File: src/rtl/mips_defs_pkg.sv
// mips_defs: memory map, reset/handler addresses and exception codes shared across the core.
package mips_defs;
  localparam logic [31:0] RESET_PC  = 32'h0000_3000;
  localparam logic [31:0] EXC_ENTRY = 32'h0000_4180;
  localparam logic [31:0] IM_BASE   = 32'h0000_3000;
  localparam logic [31:0] IM_TOP    = 32'h0000_6FFC;
  localparam logic [4:0] EXC_NONE = 5'd0;
  localparam logic [4:0] EXC_ADEL = 5'd4;
  localparam logic [4:0] EXC_ADES = 5'd5;
  localparam logic [4:0] EXC_RI   = 5'd10;
  localparam logic [4:0] EXC_OV   = 5'd12;
  function automatic logic addr_err(input logic [31:0] a, input logic [31:0] lo, input logic [31:0] hi);
    return (a[1:0] != 2'b00) || (a < lo) || (a > hi);
  endfunction
endpackage

File: src/rtl/fetch_stage_fd_reg.sv
// fd_reg: F/D pipeline register; flush beats stall, stall holds every field.
module fd_reg
  import mips_defs::*;
(
  input  logic        clk,
  input  logic        rst,
  input  logic        stall_i,
  input  logic        flush_i,
  input  logic        adel_i,
  input  logic        bd_i,
  input  logic [31:0] pc_i,
  input  logic [31:0] instr_i,
  output logic [31:0] instr_o,
  output logic [31:0] pc_o,
  output logic [31:0] pc4_o,
  output logic [4:0]  excode_o,
  output logic        bd_o
);
  logic [31:0] instr_q, pc_q, pc4_q;
  logic [4:0]  excode_q;
  logic        bd_q;
  always_ff @(posedge clk) begin
    if (rst) begin
      instr_q  <= '0;
      pc_q     <= '0;
      pc4_q    <= '0;
      excode_q <= EXC_NONE;
      bd_q     <= 1'b0;
    end else if (flush_i) begin
      instr_q  <= '0;
      pc_q     <= pc_i;
      pc4_q    <= pc_i + 32'd4;
      excode_q <= EXC_NONE;
      bd_q     <= 1'b0;
    end else if (!stall_i) begin
      instr_q  <= adel_i ? 32'd0 : instr_i;
      pc_q     <= pc_i;
      pc4_q    <= pc_i + 32'd4;
      excode_q <= adel_i ? EXC_ADEL : EXC_NONE;
      bd_q     <= bd_i;
    end
  end
  assign instr_o  = instr_q;
  assign pc_o     = pc_q;
  assign pc4_o    = pc4_q;
  assign excode_o = excode_q;
  assign bd_o     = bd_q;
endmodule

File: src/rtl/fetch_stage.sv
// fetch_stage: PC register with exception/eret/redirect priority mux, AdEL check and F/D register.
module fetch_stage
  import mips_defs::*;
#(
  parameter logic [31:0] RESET_PC  = mips_defs::RESET_PC,
  parameter logic [31:0] EXC_ENTRY = mips_defs::EXC_ENTRY,
  parameter logic [31:0] IM_BASE   = mips_defs::IM_BASE,
  parameter logic [31:0] IM_TOP    = mips_defs::IM_TOP
) (
  input  logic        clk,
  input  logic        reset,
  input  logic        stall,
  input  logic        change,
  input  logic [31:0] pc_new,
  input  logic        is_jump_D,
  input  logic        exc_req,
  input  logic        eret_req,
  input  logic [31:0] epc,
  input  logic [31:0] instr_F,
  output logic [31:0] pc_F,
  output logic [31:0] instr_D,
  output logic [31:0] pc_D,
  output logic [31:0] pc4_D,
  output logic [4:0]  excode_D,
  output logic        bd_D
);
  logic [31:0] pc_q, pc_d;
  logic        adel_f, eret_go;
  assign adel_f  = addr_err(pc_q, IM_BASE, IM_TOP);
  assign eret_go = eret_req && !stall;
  // exception ignores stall; a stalled eret waits like any other D instruction
  always_comb pc_d = exc_req ? EXC_ENTRY : eret_go ? epc : stall ? pc_q : change ? pc_new : pc_q + 32'd4;
  always_ff @(posedge clk) begin
    if (reset) pc_q <= RESET_PC;
    else pc_q <= pc_d;
  end
  assign pc_F = pc_q;
  fd_reg u_fd (
    .clk(clk),
    .rst(reset),
    .stall_i(stall),
    .flush_i(exc_req || eret_go),
    .adel_i(adel_f),
    .bd_i(is_jump_D),
    .pc_i(pc_q),
    .instr_i(instr_F),
    .instr_o(instr_D),
    .pc_o(pc_D),
    .pc4_o(pc4_D),
    .excode_o(excode_D),
    .bd_o(bd_D)
  );
endmodule
File: config.mk
export PLATFORM = asap7
export DESIGN_NAME = fetch_stage
export DESIGN_NICKNAME = d
export VERILOG_FILES = /design/src/rtl/mips_defs_pkg.sv /design/src/rtl/fetch_stage_fd_reg.sv /design/src/rtl/fetch_stage.sv
export SDC_FILE = /design/constraint.sdc
export NUM_CORES = 1
export LEC_CHECK = 0
export BUFFER_PORTS_ARGS = -buffer_cell BUFx2_ASAP7_75t_R
export CORE_AREA = 2.5 2.5 19.7 15.7
export CORNER = BC
export CTS_CLUSTER_SIZE = 40
export DETAILED_ROUTE_END_ITERATION = 8
export DIE_AREA = 0 0 22.2 18.2
export PLACE_DENSITY = 0.83
export REMOVE_ABC_BUFFERS = 1
export SLEW_MARGIN = 20
export SYNTH_ARGS = -nofsm -noshare
export SYNTH_HDL_FRONTEND = slang
export SYNTH_HIERARCHICAL = 1
export SYNTH_MINIMUM_KEEP_SIZE = 0
export SYNTH_SLANG_ARGS = --single-unit
File: constraint.sdc
# times in ps, capacitances in fF
create_clock -name clk -period 640 [get_ports clk]
set_input_delay 64 -clock clk [delete_from_list [all_inputs] [get_ports clk]]
set_output_delay 64 -clock clk [all_outputs]
set_load 2 [all_outputs]
==> results_dict.tcl <==
set metrics [dict create \
    coreArea_um2 221.8 \
    maxCapViolations 0 \
    totalWireLength_um 3189 \
    wl_per_cell_um 2.693 \
    post_cts_resized 0 \
    cts_hold_buf 0 \
    synth-simple-area-share_pct 21.48 \
    vias 9373 \
    diodes 0 \
    pwr-share-clk_pct 44.8 \
    rsz0062_at_grt "false" \
    ys_warn_count 33 \
    cellPowerDensity_nw_per_um2 6541 \
    cts_root_buffer "BUFx4" \
    cp_max_fo 59 \
    cts_buffer_depth 2 \
    track_usage_pct 9.218 \
    cp-end-kind "flip-flop" \
    synth_comb_area_leader "compound AO/OA/AOI/OAI gates" \
    gp_congestion 0.5967 \
    start_kind "primary input" \
    setup_viol 0 \
    num-nets-final 1178 \
    cts_buffers 17 \
    initialDrtViolationCount 342 \
    final_cell_area_um2 129.5 \
    slew_viol_final 0 \
    multi_input_area_um2 59.49 \
    hp-class "in -> reg" \
    r2r-start "pc_F[2]" \
    status "complete, no violations" \
    synth_fa_ha_area_share_pct 0 \
    synth.avg_cell_area_um2 0.1224 \
    max-vdd-ir-drop_uv 2555 \
    p_switching_mw 0.2176 \
    clock_sinks 128 \
    tightestPinTransition_ps 186.7 \
    critical_path_class "in -> reg" \
    seq_area_frac_synth_pct 34.12 \
    worstSkewPairLatency_ps 63 \
    leakagePower_nw 81.91 \
    port-buffer-count 232 \
    reg2reg_to "pc_F[28]" \
    grt_pass1_vias 8192 \
    routed_via_density 7.916 \
    initial_utilization_pct 49.32 \
    clock_skew_ps 4.343 \
    gr-total-overflow 0 \
    finalCritPeriodShare_pct 75.16 \
    drive_gt1_share_pct 47.06 \
    relSlewSlack_pct 41.65 \
    first_pass_iters 4 \
    hold_viol 0 \
    p_comb_share_pct 16.6 \
    min_from "epc[9]" \
    postCtsSetupBuffers 0 \
    grt_first_pass_wirelength_um 4636 \
    internal_power_mw 0.6293 \
    htree_levels 4 \
    synth_compound_area_share_pct 29.74 \
    area_growth_pct 18.35 \
    ys_ff_latch 128 \
    drtAntennaViolNets 0 \
    critPathRequiredTime_ps 690 \
    min_period_ps 481.0 \
    hold_depth 2 \
    sw_frac_of_total_pct 25.69 \
    r2r_setup_slack_ps 364 \
    die_h_um 18.20 \
    fp.dieW_um 22.20 \
    regArea_um2 37.32 \
    reg2reg_depth 6 \
    pwr-share-seq_pct 38.5 \
    clk_transition_reported_paths_ps 11 \
    num_rows 48 \
    place_area_um2 123.5 \
    critical_path_arrival_ps 531 \
    min_to "pc_F[9]" \
    dieArea_um2 404.0 \
    tns_ps 0 \
    hpwl_um 2444 \
    cts_tree "built" \
    grt_max_degree 68 \
    syn_area_um2 109.4 \
    yosysUniqueCellTypes 43 \
    synth_xor_area_share_pct 3.092 \
    drc 0 \
    io_pins 237 \
    synth_cells 894 \
    fmax_mhz 2079 \
    fillers 1178 \
]
## per-layer routing
layer  GRT usage (%)  vias up  wire [um]
M2             19.65     4880       1108
M5             3.925        0        249
M1                 -     3479          -
M6                 0        0          0
M3             16.08      833       1318
M7                 0        -          0
M4             5.834      181        513
## power by group through the flow
stage          Combinational, mW  Clock [mW]  Sequential, mW
2_1_floorplan             0.0911           0           0.334
3_3_place_gp               0.139           0           0.335
3_5_place_dp               0.140           0           0.335
4_1_cts                    0.141       0.381           0.326
5_1_grt                    0.147       0.391           0.327
6_report                   0.141       0.380           0.326
## layout make-up
class | count | share of cell area [%]
clock buffer | 24 | 4.087
clock inverter | 8 | 0.5405
inverter | 151 | 5.112
multi-input combinational | 539 | 45.94
sequential | 128 | 28.83
tap | 96 | 2.162
tie | 4 | 0.1351
timing repair buffer | 234 | 13.20
## how the worst max path moves through the flow
stage | startpoint | to | slack (ps)
after CTS | stall | u_fd/pc4_o[17] | 180
after global routing | stall | u_fd/pc4_o[17] | 162
final | stall | u_fd/pc4_o[17] | 159
after global placement | stall | u_fd/pc4_o[17] | 125
after floorplan | stall | u_fd/pc4_o[17] | 236
after detailed placement | stall | u_fd/pc4_o[17] | 115
## worst max-delay path: stages
cell and delay, ps:
BUFx2 41, INVx1 93, AO21x1 57, INVx2 63, NAND2x2 99, AND5x1 46
AO221x2 17
## sequential cells by signal (all words and copies together), names as in the netlist
name and cells:
pc_F 32, u_fd/instr_o 32, u_fd/pc_o 32, u_fd/pc4_o 30, u_fd/bd_o 1, u_fd/excode_o 1
## per-stage QoR
stage	setup WS (ps)	util [%]	total power, mW	hold slack, ps	cells
2_1_floorplan	235.9	-	0.4253	46.86	822
3_3_place_gp	124.8	55.67	0.4742	50.12	1152
3_5_place_dp	115.3	55.67	0.4754	50.04	1152
4_1_cts	179.7	58.37	0.8480	20.06	1184
5_1_grt	162.1	58.37	0.8650	18.91	1184
6_report	159.0	58.37	0.8470	22.23	1184
## cells in the mapped netlist (all sizes together)
cell type	number	area share (%)
AND2	62	5.0
AND3	22	1.8
AND4	31	2.9
AND5	12	1.6
AO21	63	5.0
AO22	32	3.8
AO221	19	2.5
AO222	1	0.16
AO31	2	0.43
AO32	5	0.53
AOI21	2	0.21
AOI211	3	0.48
AOI22	4	0.53
BUF	75	5.5
DFFHQN	128	34
INV	151	6.1
NAND2	37	3.0
NAND3	5	0.73
NOR2	11	0.88
OA21	36	3.4
OA211	79	8.4
OA222	1	0.16
OA31	13	2.6
OAI21	11	1.2
OAI22	2	0.27
OR2	16	1.3
OR3	31	2.6
OR4	15	1.5
OR5	3	0.32
TIELO	1	0.040
XNOR2	15	2.2
XOR2	6	0.88
## logic make-up (layout without fill, tap and decap cells)
group | after synthesis | in the layout
AND/OR/NAND/NOR | 245 | 245
flip-flops | 128 | 128
AO/OA/AOI/OAI | 273 | 273
buffers and inverters | 226 | 417
XOR/XNOR | 21 | 21
other | 1 | 4
## layout by cell type (no fill, tap or decap), types with 3 or more instances in the layout
| cell | count |
|---|---|
| AO21x1 | 63 |
| XOR2x2 | 6 |
| BUFx2 | 232 |
| OR4x2 | 4 |
| NAND2x1 | 36 |
| OA31x2 | 13 |
| INVx1 | 150 |
| AOI22x1 | 4 |
| AO32x1 | 5 |
| OR3x1 | 26 |
| BUFx12 | 4 |
| AND5x1 | 10 |
| NAND3x1 | 5 |
| BUFx10 | 16 |
| OA21x2 | 36 |
| AOI211x1 | 3 |
| OA211x2 | 79 |
| AND4x1 | 29 |
| OR5x1 | 3 |
| OR2x2 | 16 |
| OAI21x1 | 11 |
| AO22x1 | 32 |
| AO221x1 | 18 |
| DFFHQNx1 | 128 |
| OR3x4 | 3 |
| NOR2x1 | 11 |
| TIELOx1 | 4 |
| AND2x2 | 62 |
| INVx5 | 4 |
| OR4x1 | 11 |
| AND3x1 | 22 |
| INVx3 | 4 |
| XNOR2x2 | 14 |
Power figures use the tool's default switching activity.
